===== src/rtl/uart_cmd_pkg.sv =====
`default_nettype none
// ============================================================================
// Module   : uart_cmd_pkg
// Brief    : Opcodes, command/error encodings and FSM states for uart_cmd_parser
// Revision : 1.0 - initial release
// ============================================================================
package uart_cmd_pkg;

    localparam logic [7:0] c_OP_WR      = 8'hAA;
    localparam logic [7:0] c_OP_RD      = 8'hBB;
    localparam logic [7:0] c_OP_ALU     = 8'hCC;
    localparam logic [7:0] c_OP_ALU_NOP = 8'hDD;

    typedef enum logic [1:0] {
        CMD_WR      = 2'd0,
        CMD_RD      = 2'd1,
        CMD_ALU     = 2'd2,
        CMD_ALU_NOP = 2'd3
    } cmd_type_e;

    typedef enum logic [1:0] {
        ERR_BAD_OPCODE = 2'd0,
        ERR_LINE       = 2'd1,
        ERR_TIMEOUT    = 2'd2,
        ERR_OVERRUN    = 2'd3
    } err_code_e;

    typedef enum logic [1:0] {
        ST_IDLE    = 2'd0,
        ST_COLLECT = 2'd1,
        ST_HOLD    = 2'd2
    } state_e;

    typedef struct packed {
        logic      known;
        cmd_type_e kind;
        logic [1:0] nargs;
    } op_info_t;

    function automatic op_info_t decode_opcode(input logic [7:0] op);
        op_info_t info;
        info = '{known: 1'b0, kind: CMD_WR, nargs: 2'd0};
        case (op)
            c_OP_WR:      info = '{known: 1'b1, kind: CMD_WR,      nargs: 2'd2};
            c_OP_RD:      info = '{known: 1'b1, kind: CMD_RD,      nargs: 2'd1};
            c_OP_ALU:     info = '{known: 1'b1, kind: CMD_ALU,     nargs: 2'd3};
            c_OP_ALU_NOP: info = '{known: 1'b1, kind: CMD_ALU_NOP, nargs: 2'd1};
            default:      info = '{known: 1'b0, kind: CMD_WR,      nargs: 2'd0};
        endcase
        return info;
    endfunction

endpackage
`default_nettype wire


===== src/rtl/uart_cmd_timer.sv =====
`default_nettype none
// ============================================================================
// Module   : uart_cmd_timer
// Brief    : Inter-byte idle timer; exists only when UART_CMD_TIMEOUT_EN is set
// Revision : 1.0 - initial release
// ============================================================================
`ifdef UART_CMD_TIMEOUT_EN
module uart_cmd_timer #(
    parameter int TIMEOUT_CYCLES = 4096
) (
    input  logic clk,
    input  logic rst_n,
    input  logic clear,
    input  logic run,
    output logic expired
);

    localparam logic [15:0] c_LAST = 16'(TIMEOUT_CYCLES - 1);

    logic [15:0] r_count;

    always_ff @(posedge clk or negedge rst_n) begin
        if (!rst_n) begin
            r_count <= 16'd0;
        end else if (clear) begin
            r_count <= 16'd0;
        end else if (run) begin
            r_count <= r_count + 16'd1;
        end
    end

    // r_count holds the number of idle cycles already elapsed before this one
    assign expired = run & (r_count == c_LAST);

endmodule
`endif
`default_nettype wire


===== src/rtl/uart_cmd_parser.sv =====
`default_nettype none
// ============================================================================
// Module   : uart_cmd_parser
// Brief    : Frames UART bytes into commands; UART_CMD_TIMEOUT_EN adds a timer
// Revision : 1.0 - initial release
// ============================================================================
module uart_cmd_parser
    import uart_cmd_pkg::*;
#(
    parameter int TIMEOUT_CYCLES = 4096
) (
    input  logic       clk,
    input  logic       rst_n,
    input  logic [7:0] rx_data,
    input  logic       rx_valid,
    input  logic       rx_par_err,
    input  logic       rx_frm_err,
    input  logic       cmd_ready,
    output logic       cmd_valid,
    output logic [1:0] cmd_type,
    output logic [7:0] cmd_arg0,
    output logic [7:0] cmd_arg1,
    output logic [7:0] cmd_arg2,
    output logic       err_pulse,
    output logic [1:0] err_code
);

    if (TIMEOUT_CYCLES < 2 || TIMEOUT_CYCLES > 65535) begin : g_param_check
        $error("uart_cmd_parser: TIMEOUT_CYCLES out of range 2..65535");
    end

    state_e     r_state;
    logic [1:0] r_nargs;
    logic [1:0] r_idx;
    op_info_t   w_op;
    logic       w_line_err;
    logic       w_xfer;
    logic       w_idle_byte;
    logic       w_expired;

    assign w_line_err  = rx_par_err | rx_frm_err;
    assign w_xfer      = cmd_valid & cmd_ready;
    assign w_op        = decode_opcode(rx_data);
    // The handshake cycle already frees the slot, so its byte starts a new frame
    assign w_idle_byte = rx_valid & ((r_state == ST_IDLE) | ((r_state == ST_HOLD) & w_xfer));

`ifdef UART_CMD_TIMEOUT_EN
    uart_cmd_timer #(
        .TIMEOUT_CYCLES (TIMEOUT_CYCLES)
    ) u_timer (
        .clk     (clk),
        .rst_n   (rst_n),
        .clear   (rx_valid | (r_state != ST_COLLECT)),
        .run     (r_state == ST_COLLECT),
        .expired (w_expired)
    );
`else
    assign w_expired = 1'b0;
`endif

    always_ff @(posedge clk or negedge rst_n) begin
        if (!rst_n) begin
            r_state   <= ST_IDLE;
            r_nargs   <= 2'd0;
            r_idx     <= 2'd0;
            cmd_valid <= 1'b0;
            cmd_type  <= CMD_WR;
            cmd_arg0  <= 8'h00;
            cmd_arg1  <= 8'h00;
            cmd_arg2  <= 8'h00;
            err_pulse <= 1'b0;
            err_code  <= ERR_BAD_OPCODE;
        end else begin
            err_pulse <= 1'b0;

            case (r_state)
                ST_COLLECT: begin
                    if (rx_valid) begin
                        if (w_line_err) begin
                            r_state   <= ST_IDLE;
                            err_pulse <= 1'b1;
                            err_code  <= ERR_LINE;
                        end else begin
                            case (r_idx)
                                2'd0:    cmd_arg0 <= rx_data;
                                2'd1:    cmd_arg1 <= rx_data;
                                default: cmd_arg2 <= rx_data;
                            endcase
                            if (r_idx == r_nargs - 2'd1) begin
                                r_state   <= ST_HOLD;
                                cmd_valid <= 1'b1;
                            end else begin
                                r_idx <= r_idx + 2'd1;
                            end
                        end
                    end else if (w_expired) begin
                        r_state   <= ST_IDLE;
                        err_pulse <= 1'b1;
                        err_code  <= ERR_TIMEOUT;
                    end
                end
                ST_HOLD: begin
                    if (w_xfer) begin
                        r_state   <= ST_IDLE;
                        cmd_valid <= 1'b0;
                    end else if (rx_valid) begin
                        err_pulse <= 1'b1;
                        err_code  <= ERR_OVERRUN;
                    end
                end
                default: ;
            endcase

            // Placed last so it overrides the HOLD exit when a byte rides the handshake
            if (w_idle_byte) begin
                if (w_line_err) begin
                    r_state   <= ST_IDLE;
                    err_pulse <= 1'b1;
                    err_code  <= ERR_LINE;
                end else if (w_op.known) begin
                    r_state  <= ST_COLLECT;
                    r_nargs  <= w_op.nargs;
                    r_idx    <= 2'd0;
                    cmd_type <= w_op.kind;
                    cmd_arg0 <= 8'h00;
                    cmd_arg1 <= 8'h00;
                    cmd_arg2 <= 8'h00;
                end else begin
                    err_pulse <= 1'b1;
                    err_code  <= ERR_BAD_OPCODE;
                end
            end
        end
    end

endmodule
`default_nettype wire


===== config.mk =====
export PLATFORM = asap7
export DESIGN_NAME = uart_cmd_parser
export DESIGN_NICKNAME = d
export VERILOG_FILES = /design/src/rtl/uart_cmd_pkg.sv /design/src/rtl/uart_cmd_timer.sv /design/src/rtl/uart_cmd_parser.sv
export SDC_FILE = /design/constraint.sdc
export NUM_CORES = 1
export LEC_CHECK = 0
export BUFFER_PORTS_ARGS = -buffer_cell BUFx2_ASAP7_75t_R
export CORE_MARGIN = 1
export CORE_UTILIZATION = 60
export CORNER = BC
export CTS_BUF_LIST = BUFx4_ASAP7_75t_R BUFx8_ASAP7_75t_R BUFx16f_ASAP7_75t_R
export CTS_CLUSTER_DIAMETER = 8
export DETAILED_ROUTE_END_ITERATION = 8
export GPL_TIMING_DRIVEN = 0
export HOLD_SLACK_MARGIN = 2.0
export PLACE_DENSITY_LB_ADDON = 0.05
export SKIP_CTS_REPAIR_TIMING = 1
export SLEW_MARGIN = 15
export SYNTH_ARGS = -nofsm -noshare
export SYNTH_HDL_FRONTEND = slang
export SYNTH_SLANG_ARGS = --single-unit
export TNS_END_PERCENT = 20

===== constraint.sdc =====
# times in ps, capacitances in fF
create_clock -name clk -period 500 [get_ports clk]
set_input_delay 25 -clock clk [delete_from_list [all_inputs] [get_ports clk]]
set_output_delay 25 -clock clk [all_outputs]
set_load 5 [all_outputs]

# After elaboration in Yosys (flattened, before gate mapping)
# Index checks and enable logic that the tools add are counted.
# Widths: inputs -> output; s select.
# word_totals
romBits,0
input_bits,14
latch_bits,0
out_inout_bits,30
mem_count,0
wordCells,94
mem_bits_rw,0
reg_bits,36
# op_classes
n_shift,0
n_bitwise,6
reduce_logical,6
order_cmp,0
mux,58
mul,0
eq_ne,12
add_sub_neg,2
div,0
# op_table
op,count
$mux 8,21
$mux 2,21
$eq 8x8->1 const B,4
$pmux 5 s4,1
$mux 1,11
$ne 2x2->1 const B,4
$pmux 2 s2,2
$reduce_and 5->1,1
$eq 2x1->1 const B,2
$logic_not 2->1,2
$pmux 1 s2,2
$and 1x1->1,3
$reduce_and 3->1,1
$add 2x1->2 const B,1
$eq 2x2->1,1
$eq 2x2->1 const B,1
$or 1x1->1,2
$reduce_bool 2->1,1
$reduce_or 2->1,1
$sub 2x1->2 const B,1
$not 1->1,1

# Longest topological paths before layout
# Gate-level depths: netlist of the first run.
# depth
ltp_word,9
mapped_depth,8
depth_no_buf,5

# Least setup slack after synthesis of the first run
# OpenSTA, ideal clock, no wires.
# synth_timing
path_kind,reg2reg
startpoint,register r_state[1]
endpoint,register cmd_arg1[5]
required_time_ps,485.2
path_stages_with_launch,8
synth_period_minus_slack_ps,188.4
arrival_ps,173.6
setup_ps,14.8
setup_slack_ps,311.6
n_path_buf,2
cell_sequence,DFFASRHQNx1 -> NAND2x2 -> OR3x1 -> OR3x1 -> BUFx6f -> BUFx12f -> NAND2x1 -> OA211x2
# synth_via
elab_chain_len,5
elab_cells_between_ends,10
classes_between,eq/ne (2); mux (4); bitwise (3); reduce/logical (1)
# synth_rtl
item,line_no,rtl
start: declaration,uart_cmd_parser.sv:32,state_e r_state;
start signal: assignment,uart_cmd_parser.sv:63,r_state <= ST_IDLE;
start signal: assignment,uart_cmd_parser.sv:80,r_state <= ST_IDLE;
start signal: assignment,uart_cmd_parser.sv:90,r_state <= ST_HOLD;
$eq 2x1->1 / $eq 2x2->1 (equally long branches),"uart_cmd_parser.sv:76, uart_cmd_parser.sv:45",
$mux 8 / $and 1x1->1 (equally long branches),"uart_cmd_parser.sv:76, uart_cmd_parser.sv:45",
$mux 8 / $or 1x1->1 (equally long branches),"uart_cmd_parser.sv:120, uart_cmd_parser.sv:45",
$mux 8 / $and 1x1->1 (equally long branches),"uart_cmd_parser.sv:116, uart_cmd_parser.sv:45",
$mux 8 *,uart_cmd_parser.sv:115,if (w_idle_byte) begin
end signal: assignment,uart_cmd_parser.sv:86,2'd1: cmd_arg1 <= rx_data;
end: declaration,uart_cmd_parser.sv:22,"output logic [7:0] cmd_arg1,"
# Every way passes the cells marked *; elsewhere a longest branch is shown, timed or not.
# A chain may end at the register's enable or synchronous reset.

# Final worst setup path of the first run
# layout_timing
startpoint,register r_state[1]
endpoint,register cmd_arg0[5]
# layout_via
elab_chain_len,5
elab_cells_between_ends,10
classes_between,eq/ne (2); mux (4); bitwise (3); reduce/logical (1)
# layout_rtl
item,line_no,rtl
$eq 2x1->1 / $eq 2x2->1 (equally long branches),"uart_cmd_parser.sv:76, uart_cmd_parser.sv:45",
$mux 8 / $and 1x1->1 (equally long branches),"uart_cmd_parser.sv:76, uart_cmd_parser.sv:45",
$mux 8 / $or 1x1->1 (equally long branches),"uart_cmd_parser.sv:120, uart_cmd_parser.sv:45",
$mux 8 / $and 1x1->1 (equally long branches),"uart_cmd_parser.sv:116, uart_cmd_parser.sv:45",
$mux 8 *,uart_cmd_parser.sv:115,
end signal: assignment,uart_cmd_parser.sv:85,2'd0: cmd_arg0 <= rx_data;
end: declaration,uart_cmd_parser.sv:21,"output logic [7:0] cmd_arg0,"
# Marked as above.

==> impl_metrics.toml, run 1 <==
[setup_path]
crit_path_dat_ps = 229
worst_setup_path_start_kind = "register"
crit_path_max_delay_family = "simple AND/OR/NAND/NOR gates"
crit_path_max_incr_delay_ps = 61
cp.buffers_inverters = 2
worst-setup-path-type = "reg -> reg"
timing.critical_path.required_ps = 528
critPathMaxFanout = 10
cpMostUsedCell = "OR3x1_ASAP7_75t_R"
crit_slowest_cell = "DFFASRHQNx1_ASAP7_75t_R"
crit_path_cell_trace = "NAND2x2 -> OR3x1 -> OR3x1 -> BUFx6f -> BUFx12f -> NAND2x1 -> OA211x2"
critPathCaptureType = "register"

[finish]
area_delta_synth_final_pct = 25.0
diodes = 0
final_standard_cell_area_without_fillers_sq_um = 35.2
drive_above_1_share_pct = 37.4
final_nets = 294

[yosys]
postSynthAreaPerCell_sq_um = 0.145
synth_top_area_cell = "DFFASRHQNx1_ASAP7_75t_R"
mappedNetlistArea_sq_um = 28.2
synth_top_cell_area_share_pct = 48.4
synth.ff_latch_count = 36
post_synth_num_cell_types = 27
post_synth_main_area_contributors = "DFFASRHQNx1_ASAP7_75t_R (48%), OA211x2_ASAP7_75t_R (12%), NAND2x1_ASAP7_75t_R (6.5%)"
synth.yosys.warnings = 1
postSynthCellCount = 195
synth-seq-area-share_pct = 48.4

[floorplan]
dieArea_sq_um = 78.4
die_h_um = 8.85
core-area_sq_um = 45.9
start_util_pct = 61.4
fp-row-count = 25
die-width_um = 8.85
num_io_pins = 44

[grt]
grt_start_max_net_pins = 37
grt_overflow_total = 0
global_route.usage.total_pct = 8.53
first_pass_grt_wire_length_um = 848
first_global_vias = 1894

[sta]
post-route-min-period_ps = 201
fin_ws_ps = 299
period_share_pct = 40.3
rsz_0062_raised_after_global_routing = "false"
transition_time_at_the_pin_with_the_least_slew_margin_ps = 116
timing.setup.tns_ps = 0
max-slew-margin-rel_pct = 63.6
timing.final.setup_violations = 0
final_report_max_slew_violation_count = 0
fmax_ghz = 4.96
final-hold-violation-count = 1
clock-skew-final_ps = 1.92
holdWs_ps = -0.120

[pwr]
p_sw_share_pct = 26.6
power.sequential.fraction_pct = 46.4
cellPowerDensity_nw_per_um2 = 4900
power.share.combinational_pct = 7.8
clock_power_share_pct = 45.8
power.ir.vdd_worst_uv = 1680
internal_power_w = 0.000127
p_leak_nw = 23.4
switchingPower_w = 0.0000458

[placed_design]
placed_cell_area_sq_um = 34.2
gp_routability_congestion = 0.498
numPortBuffers = 42
post-place-ws_ps = 302
detailed_placement_wirelength_estimate_um = 390

[routing]
drt_drc_violations_left = 0
route.antenna.remaining_nets = 0
drt_pass1_iterations = 3
drt_wl_total_um = 508
detailedRoute.firstIterationViolations = 26
route.m3.wl_um = 256
routed_wire_length_per_instance_um = 1.53
detailroute.wirelength.m4_um = 54
drt-vias-per-instance = 6.07
routed_length_on_m2_um = 167
vias = 2010

[cts]
cts.path.max_buffers = 2
clk_pin_slew_worst_paths_ps = 16
cts_tree = "built"
cts_max_level = 2
clock_latency_ps = 40
cts.sinks = 36
clock_buffers_created_by_tritoncts = 5
cts.root.buffer_cell = "BUFx4_ASAP7_75t_R"

[run_status]
failed_checks = "negative hold slack"
run_status = "finished, violations left"

[job]
maxCapViolCount = 0

[min_path]
hold_path.class = "in -> async"
-- flip-flops by register name, summed over array words and instances, names as in the netlist --
signal     cells
r_state        2
r_idx          2
cmd_valid      1
cmd_arg1       8
cmd_type       2
cmd_arg0       8
err_code       2
err_pulse      1
cmd_arg2       8
r_nargs        2
-- synthesized netlist by cell type --
master                   instances
OA21x2_ASAP7_75t_R               3
OAI21x1_ASAP7_75t_R              2
BUFx12f_ASAP7_75t_R              2
AND4x1_ASAP7_75t_R               4
INVx1_ASAP7_75t_R               39
NAND2x1_ASAP7_75t_R             21
AND2x2_ASAP7_75t_R               5
OR2x2_ASAP7_75t_R                2
AOI21x1_ASAP7_75t_R              2
AND3x1_ASAP7_75t_R               6
NAND2x2_ASAP7_75t_R              1
AOI211x1_ASAP7_75t_R             1
BUFx6f_ASAP7_75t_R               5
NOR2x1_ASAP7_75t_R               3
AO21x1_ASAP7_75t_R              14
OR3x1_ASAP7_75t_R                5
TIEHIx1_ASAP7_75t_R              1
BUFx3_ASAP7_75t_R                1
XNOR2x2_ASAP7_75t_R              3
DFFASRHQNx1_ASAP7_75t_R         36
INVx3_ASAP7_75t_R                1
OAI22x1_ASAP7_75t_R              2
OA211x2_ASAP7_75t_R             28
BUFx2_ASAP7_75t_R                3
NAND3x1_ASAP7_75t_R              2
NOR3x1_ASAP7_75t_R               1
AND5x1_ASAP7_75t_R               2
-- final cells by class --
type / count / area [sq um]
Sequential cell: 36 / 13.6
Multi-Input combinational cell: 107 / 11.2
Fill cell: 253 / 10.7
Timing Repair Buffer: 43 / 3.13
Inverter: 40 / 1.78
Tie cell: 36 / 1.57
Buffer: 11 / 1.56
Tap cell: 50 / 1.46
Clock buffer: 7 / 0.860
Clock inverter: 1 / 0.0729
-- power by group through the flow --
| stage | Combinational [W] | Sequential [W] | Clock, W |
|---|---|---|---|
| 2_1_floorplan | 0.00000645 | 0.0000824 | 0 |
| 3_3_place_gp | 0.0000130 | 0.0000824 | 0 |
| 5_1_grt | 0.0000142 | 0.0000801 | 0.0000830 |
| 4_1_cts | 0.0000131 | 0.0000802 | 0.0000792 |
| 6_report | 0.0000134 | 0.0000801 | 0.0000790 |
| 3_5_place_dp | 0.0000130 | 0.0000824 | 0 |
-- path summary, 6_finish.rpt --
check | cells after the start | slack, ps | start | end
min in group clk | 2 | 6 | rx_data[7] | cmd_arg1[7]
worst max register to register | 7 | 299 | r_state[1] | cmd_arg0[5]
worst min register to register | 1 | 40 | r_nargs[1] | r_nargs[1]
worst max-delay path | 7 | 299 | r_state[1] | cmd_arg0[5]
max in group asynchronous | 1 | 473 | rst_n | cmd_valid
worst min-delay path | 1 | -0.1 | rst_n | cmd_arg0[5]
-- cell usage in the layout, fill, tap and decap left out --
cell and instances:
AND2x2_ASAP7_75t_R 5, AND3x1_ASAP7_75t_R 6, AND4x1_ASAP7_75t_R 4, AND5x1_ASAP7_75t_R 2, AO21x1_ASAP7_75t_R 14, AOI211x1_ASAP7_75t_R 1
AOI21x1_ASAP7_75t_R 2, BUFx12f_ASAP7_75t_R 2, BUFx2_ASAP7_75t_R 46, BUFx3_ASAP7_75t_R 1, BUFx4_ASAP7_75t_R 5, BUFx6f_ASAP7_75t_R 5
BUFx8_ASAP7_75t_R 2, DFFASRHQNx1_ASAP7_75t_R 36, INVx1_ASAP7_75t_R 39, INVx3_ASAP7_75t_R 2, NAND2x1_ASAP7_75t_R 21, NAND2x2_ASAP7_75t_R 1
NAND3x1_ASAP7_75t_R 2, NOR2x1_ASAP7_75t_R 3, NOR3x1_ASAP7_75t_R 1, OA211x2_ASAP7_75t_R 28, OA21x2_ASAP7_75t_R 3, OAI21x1_ASAP7_75t_R 2
OAI22x1_ASAP7_75t_R 2, OR2x2_ASAP7_75t_R 2, OR3x1_ASAP7_75t_R 5, TIEHIx1_ASAP7_75t_R 36, XNOR2x2_ASAP7_75t_R 3
-- kinds of logic (layout without fill, tap and decap cells) --
logic type	Yosys count	after routing	synth area share, %
other cells	1	36	0.155
simple gates	52	52	17.5
flops	36	36	48.4
buf+inv	51	102	11.8
compound gates	52	52	20.3
xor+xnor	3	3	1.71
-- metal layers --
metal	vias up	global-route usage (%)	part of all wire, %
M1	777	-	-
M2	1063	17.1	33
M3	137	18.0	50
M6	0	0	0
M5	0	3.29	5.7
M7	-	0	0
M4	33	3.09	11
-- metrics by stage --
| stage | hold slack [ps] | std cells | power, W | utilization, % |
|---|---|---|---|---|
| after global routing | 3.68 | 331 | 0.000177 | 76.7 |
| after global placement | 39.3 | 322 | 0.0000955 | 74.5 |
| after floorplan | 8.10 | 230 | 0.0000888 | - |
| after CTS | -0.171 | 330 | 0.000172 | 76.6 |
| after detailed placement | 40.3 | 322 | 0.0000955 | 74.5 |
| final | -0.120 | 331 | 0.000173 | 76.7 |
No activity file was read; power rests on OpenSTA's default activity.
==> run 2: changes to the inputs <==
--- a/config.mk
+++ b/config.mk
@@ -7,7 +7,7 @@
 export LEC_CHECK = 0
 export BUFFER_PORTS_ARGS = -buffer_cell BUFx2_ASAP7_75t_R
 export CORE_MARGIN = 1
-export CORE_UTILIZATION = 60
+export CORE_UTILIZATION = 50
 export CORNER = BC
 export CTS_BUF_LIST = BUFx4_ASAP7_75t_R BUFx8_ASAP7_75t_R BUFx16f_ASAP7_75t_R
 export CTS_CLUSTER_DIAMETER = 8
==> constraint.sdc (replaced) <==
# times in ps, capacitances in fF
create_clock -name clk -period 185 [get_ports clk]
set_input_delay 9.25 -clock clk [delete_from_list [all_inputs] [get_ports clk]]
set_output_delay 9.25 -clock clk [all_outputs]
set_load 5 [all_outputs]
==> impl_metrics.toml, run 2 (synthesis gave the netlist of run 1 again) <==
[sta]
clock-skew-final_ps = 2.48
final_report_max_slew_violation_count = 0
period_share_pct = 103
rsz_0062_raised_after_global_routing = "true"
transition_time_at_the_pin_with_the_least_slew_margin_ps = 78.1
timing.setup.tns_ps = -52.4
fmax_ghz = 5.23
post-route-min-period_ps = 191
timing.final.setup_violations = 15
holdWs_ps = 2.70
fin_ws_ps = -6.15
max-slew-margin-rel_pct = 75.6
final-hold-violation-count = 0

[run_status]
failed_checks = "negative setup slack"
run_status = "finished, violations left"

[floorplan]
die_h_um = 9.51
start_util_pct = 51.9
fp-row-count = 27
dieArea_sq_um = 90.4
core-area_sq_um = 54.3
num_io_pins = 44
die-width_um = 9.51

[grt]
global_route.usage.total_pct = 7.32
grt_start_max_net_pins = 37
first_global_vias = 1841
grt_overflow_total = 0
first_pass_grt_wire_length_um = 825

[cts]
cts_tree = "built"
clock_latency_ps = 41
clk_pin_slew_worst_paths_ps = 16
clock_buffers_created_by_tritoncts = 5
cts.root.buffer_cell = "BUFx4_ASAP7_75t_R"
cts.path.max_buffers = 2
cts_max_level = 2
cts.sinks = 36

[finish]
biggestRegsByFlops = "cmd_arg0 x8, cmd_arg1 x8, cmd_arg2 x8"
area_of_combinational_cells_with_multiple_inputs_sq_um = 11.5
mostFrequentLayoutCells = "BUFx2_ASAP7_75t_R (64), INVx1_ASAP7_75t_R (39), DFFASRHQNx1_ASAP7_75t_R (36), TIEHIx1_ASAP7_75t_R (36), OA211x2_ASAP7_75t_R (28)"
diodes = 0
final_nets = 329
drive_above_1_share_pct = 45.7
area_delta_synth_final_pct = 37.0
seq_area_sq_um = 13.6
final_common_cell = "BUFx2_ASAP7_75t_R"
n_fill_cell = 312

[routing]
vias = 2166
detailroute.wirelength.m4_um = 56
routed_length_on_m2_um = 205
drt_pass1_iterations = 3
drt-vias-per-instance = 5.87
routed_wire_length_per_instance_um = 1.51
drt_wl_total_um = 556
detailedRoute.firstIterationViolations = 60
route.m3.wl_um = 268
drt_drc_violations_left = 0
route.antenna.remaining_nets = 0

[min_path]
hold_path.class = "in -> reg"
worst_hold_path_cells = 3

[setup_path]
timing.critical_path.required_ps = 213
reg2reg_slack_ps = -6
crit_path_dat_ps = 219
crit_slowest_cell = "DFFASRHQNx1_ASAP7_75t_R"
worst-setup-path-type = "reg -> reg"
crit_path_cell_trace = "BUFx6f -> NAND2x2 -> OR3x1 -> OR3x1 -> BUFx6f -> BUFx12f -> NAND2x1 -> OA211x2"
worst_setup_path_start_kind = "register"
critPathMaxFanout = 8
ff2ff_path_depth = 8
critPathCaptureType = "register"
crit_path_max_incr_delay_ps = 44

[placed_design]
numPortBuffers = 42
gp_routability_congestion = 0.518
detailed_placement_wirelength_estimate_um = 399

[job]
maxCapViolCount = 0

[pwr]
cellPowerDensity_nw_per_um2 = 11300
p_leak_nw = 27.7
power.ir.vdd_worst_uv = 3150
run 2: cell types whose count changed in the layout (fill, tap and decap cells not counted), moves of 2 or more:
| cell | before | now |
|---|---|---|
| BUFx2_ASAP7_75t_R | 46 | 64 |
| BUFx3_ASAP7_75t_R | 1 | 12 |
| BUFx6f_ASAP7_75t_R | 5 | 11 |
| BUFx8_ASAP7_75t_R | 2 | 0 |
| NAND2x1_ASAP7_75t_R | 21 | 19 |
| NAND2x2_ASAP7_75t_R | 1 | 3 |
run 2: worst paths after layout:
check | startpoint | endpoint
min in group asynchronous | rst_n | err_code[0]
hold / removal | rx_data[7] | cmd_arg1[7]
max in group asynchronous | rst_n | cmd_arg0[2]
setup / recovery | r_state[1] | cmd_arg1[6]
hold reg to reg | r_nargs[1] | r_nargs[1]
setup reg to reg | r_state[1] | cmd_arg1[6]
run 2: routing by layer:
layer  share of wire [%]  track usage (%)
M6                     0                0
M5                   4.7             3.12
M3                    48             14.4
M7                     0                0
M4                    10             2.53
M2                    37             16.0
run 2: layout make-up:
type | instances | area share (%)
tap | 54 | 4.08
buffer | 11 | 4.04
multi-input combinational | 107 | 29.9
clock inverter | 1 | 0.151
tie | 36 | 4.08
timing repair buffer | 78 | 16.3
inverter | 40 | 4.61
sequential | 36 | 35.3
clock buffer | 6 | 1.59
run 2: critical path: cells and delay by family, from the launching register on:
family	cells	cell delay (ps)
and+or+nand+nor	4	64
buffers and inverters	3	48
DFF	1	44
AOI/OAI and AO/OA	1	20
run 2: stage by stage:
| stage | setup WS [ps] | utilization, % | total power (W) | area [sq um] | std cells |
|---|---|---|---|---|---|
| 2_1_floorplan | -1.24 | - | 0.000240 | 29.7 | 230 |
| 3_3_place_gp | -9.57 | 63.3 | 0.000258 | 34.4 | 326 |
| 3_5_place_dp | -11.0 | 63.3 | 0.000258 | 34.4 | 326 |
| 4_1_cts | -13.9 | 64.5 | 0.000425 | 35.0 | 333 |
| 5_1_grt | -9.05 | 71.1 | 0.000446 | 38.6 | 369 |
| 6_report | -6.15 | 71.1 | 0.000435 | 38.6 | 369 |
run 2: report_power, final:
| part | switching, W | internal (W) | leakage, nW | total, W |
|---|---|---|---|---|
| sequential | 0 | 0.000217 | 4.29 | 0.000217 |
| clock | 0.0000929 | 0.0000793 | 0.489 | 0.000172 |
| combinational | 0.0000290 | 0.0000171 | 22.9 | 0.0000461 |
==> run 3: changes to the inputs <==
--- a/config.mk
+++ b/config.mk
@@ -6,7 +6,7 @@
 export NUM_CORES = 1
 export LEC_CHECK = 0
 export BUFFER_PORTS_ARGS = -buffer_cell BUFx2_ASAP7_75t_R
-export CORE_MARGIN = 1
+export CORE_MARGIN = 1.2
 export CORE_UTILIZATION = 50
 export CORNER = BC
 export CTS_BUF_LIST = BUFx4_ASAP7_75t_R BUFx8_ASAP7_75t_R BUFx16f_ASAP7_75t_R
==> impl_metrics.toml, run 3 (synthesis gave the netlist of run 1 again) <==
[run_status]
run_status = "finished, violations left"
failed_checks = "negative setup slack"

[cts]
clock_buffers_created_by_tritoncts = 5
clock_latency_ps = 41
cts_tree = "built"
cts.path.max_buffers = 2
cts.sinks = 36
cts.root.buffer_cell = "BUFx4_ASAP7_75t_R"
cts_max_level = 2
clk_pin_slew_worst_paths_ps = 16

[job]
maxCapViolCount = 0

[sta]
period_share_pct = 104
clock-skew-final_ps = 2.37
post-route-min-period_ps = 192
transition_time_at_the_pin_with_the_least_slew_margin_ps = 76.5
timing.final.setup_violations = 21
fin_ws_ps = -6.89
final_report_max_slew_violation_count = 0
holdWs_ps = 3.36
max-slew-margin-rel_pct = 76.1
final-hold-violation-count = 0
rsz_0062_raised_after_global_routing = "true"
fmax_ghz = 5.21

[pwr]
p_leak_nw = 26.9
cellPowerDensity_nw_per_um2 = 11600
post-layout-total-power_w = 0.000443
power.ir.vdd_worst_uv = 4050

[finish]
biggestRegsByFlops = "cmd_arg0 x8, cmd_arg1 x8, cmd_arg2 x8"
area_delta_synth_final_pct = 35.6
final_common_cell = "BUFx2_ASAP7_75t_R"
final_standard_cell_area_without_fillers_sq_um = 38.2
finish.cell_count_without_fillers = 371
mostFrequentLayoutCells = "BUFx2_ASAP7_75t_R (69), INVx1_ASAP7_75t_R (39), DFFASRHQNx1_ASAP7_75t_R (36), TIEHIx1_ASAP7_75t_R (36), OA211x2_ASAP7_75t_R (28)"
postLayoutCoreUtil_pct = 70.3
diodes = 0
drive_above_1_share_pct = 45.1
final_nets = 330

[routing]
drt_wl_total_um = 560
vias = 2171
route.antenna.remaining_nets = 0
detailedRoute.firstIterationViolations = 51
drt-vias-per-instance = 5.85
drt_pass1_iterations = 4
drt_drc_violations_left = 0
routed_wire_length_per_instance_um = 1.51

[floorplan]
core-area_sq_um = 54.3
fp-row-count = 27
die_h_um = 9.91
num_io_pins = 44
start_util_pct = 51.9
dieArea_sq_um = 98.1
die-width_um = 9.91

[setup_path]
crit_path_max_delay_family = "simple AND/OR/NAND/NOR gates"
timing.critical_path.required_ps = 214
critPathMaxFanout = 6
worst_setup_path_start_kind = "register"
reg2reg_slack_ps = -7
worst-setup-path-type = "reg -> reg"
crit_slowest_cell = "DFFASRHQNx1_ASAP7_75t_R"
ff2ff_path_depth = 7
cp_num_cells = 7
crit_path_max_incr_delay_ps = 59
critPathCaptureType = "register"
crit_path_cell_trace = "NAND2x2 -> OR3x1 -> OR3x1 -> BUFx6f -> BUFx6f -> NAND2x1 -> OA211x2"
cp.buffers_inverters = 2
crit_path_dat_ps = 221

[placed_design]
placed_cell_area_sq_um = 34.4
numPortBuffers = 42
detailed_placement_wirelength_estimate_um = 406
gp_routability_congestion = 0.552
post-place-cells = 326

[grt]
first_global_vias = 1826
grt_start_max_net_pins = 37
first_pass_grt_wire_length_um = 861
global_route.usage.total_pct = 6.88
grt_overflow_total = 0

[min_path]
worst_hold_path_cells = 4
hold_path.class = "in -> reg"
==> run 3: changes by cell type in the layout (fill, tap and decap cells not counted) <==
| cell | before | now |
|---|---|---|
| AND3x2_ASAP7_75t_R | 0 | 1 |
| NAND3x2_ASAP7_75t_R | 1 | 0 |
| BUFx6f_ASAP7_75t_R | 11 | 8 |
| BUFx2_ASAP7_75t_R | 64 | 69 |
| AND3x4_ASAP7_75t_R | 1 | 0 |
| BUFx4_ASAP7_75t_R | 6 | 8 |
| BUFx3_ASAP7_75t_R | 12 | 9 |
| NAND2x1_ASAP7_75t_R | 19 | 21 |
| NAND3x1_ASAP7_75t_R | 1 | 2 |
| NAND2x2_ASAP7_75t_R | 3 | 1 |
| INVx3_ASAP7_75t_R | 1 | 2 |
==> run 3: worst paths after layout <==
kind | start | to
setup reg to reg | r_state[1] | cmd_arg1[7]
setup / recovery | r_state[1] | cmd_arg1[7]
min in group asynchronous | rst_n | cmd_arg0[3]
hold / removal | rx_valid | err_code[1]
max in group asynchronous | rst_n | cmd_arg0[7]
hold reg to reg | r_nargs[1] | r_nargs[1]
==> run 3: worst reg2reg max path, stage delays in order (launching register included) <==
cell,delay [ps]
DFFASRHQNx1_ASAP7_75t_R,59
NAND2x2_ASAP7_75t_R,10
OR3x1_ASAP7_75t_R,27
OR3x1_ASAP7_75t_R,25
BUFx6f_ASAP7_75t_R,16
BUFx6f_ASAP7_75t_R,15
NAND2x1_ASAP7_75t_R,6
OA211x2_ASAP7_75t_R,20
==> run 3: metrics by stage <==
step                setup slack, ps  setup TNS [ps]
finish                        -6.89           -97.0
CTS                           -13.0           -92.4
global placement              -10.1           -63.9
detailed placement            -10.8           -65.4
global route                  -12.1            -199
floorplan                     -1.24           -5.15
==> run 3: cell type report <==
cell class	instances	area, sq um
Buffer	11	1.56
Clock buffer	6	0.612
Clock inverter	2	0.131
Fill cell	303	16.1
Inverter	40	1.78
Multi-Input combinational cell	107	11.2
Sequential cell	36	13.6
Tap cell	54	1.57
Tie cell	36	1.57
Timing Repair Buffer	79	6.15
==> run 3: routing by layer <==
layer / GRT usage (%) / up-vias / wire length, um
M1: - / 849 / -
M2: 16.0 / 1151 / 210
M3: 12.4 / 142 / 266
M4: 2.59 / 29 / 53
M5: 2.99 / 0 / 28
M6: 0 / 0 / 0
M7: 0 / - / 0
==> run 3: power breakdown <==
part           switching (W)  internal (W)  total [W]
sequential                 0      0.000216   0.000216
clock              0.0000981     0.0000820   0.000180
combinational      0.0000288     0.0000178  0.0000466
total               0.000127      0.000316   0.000443
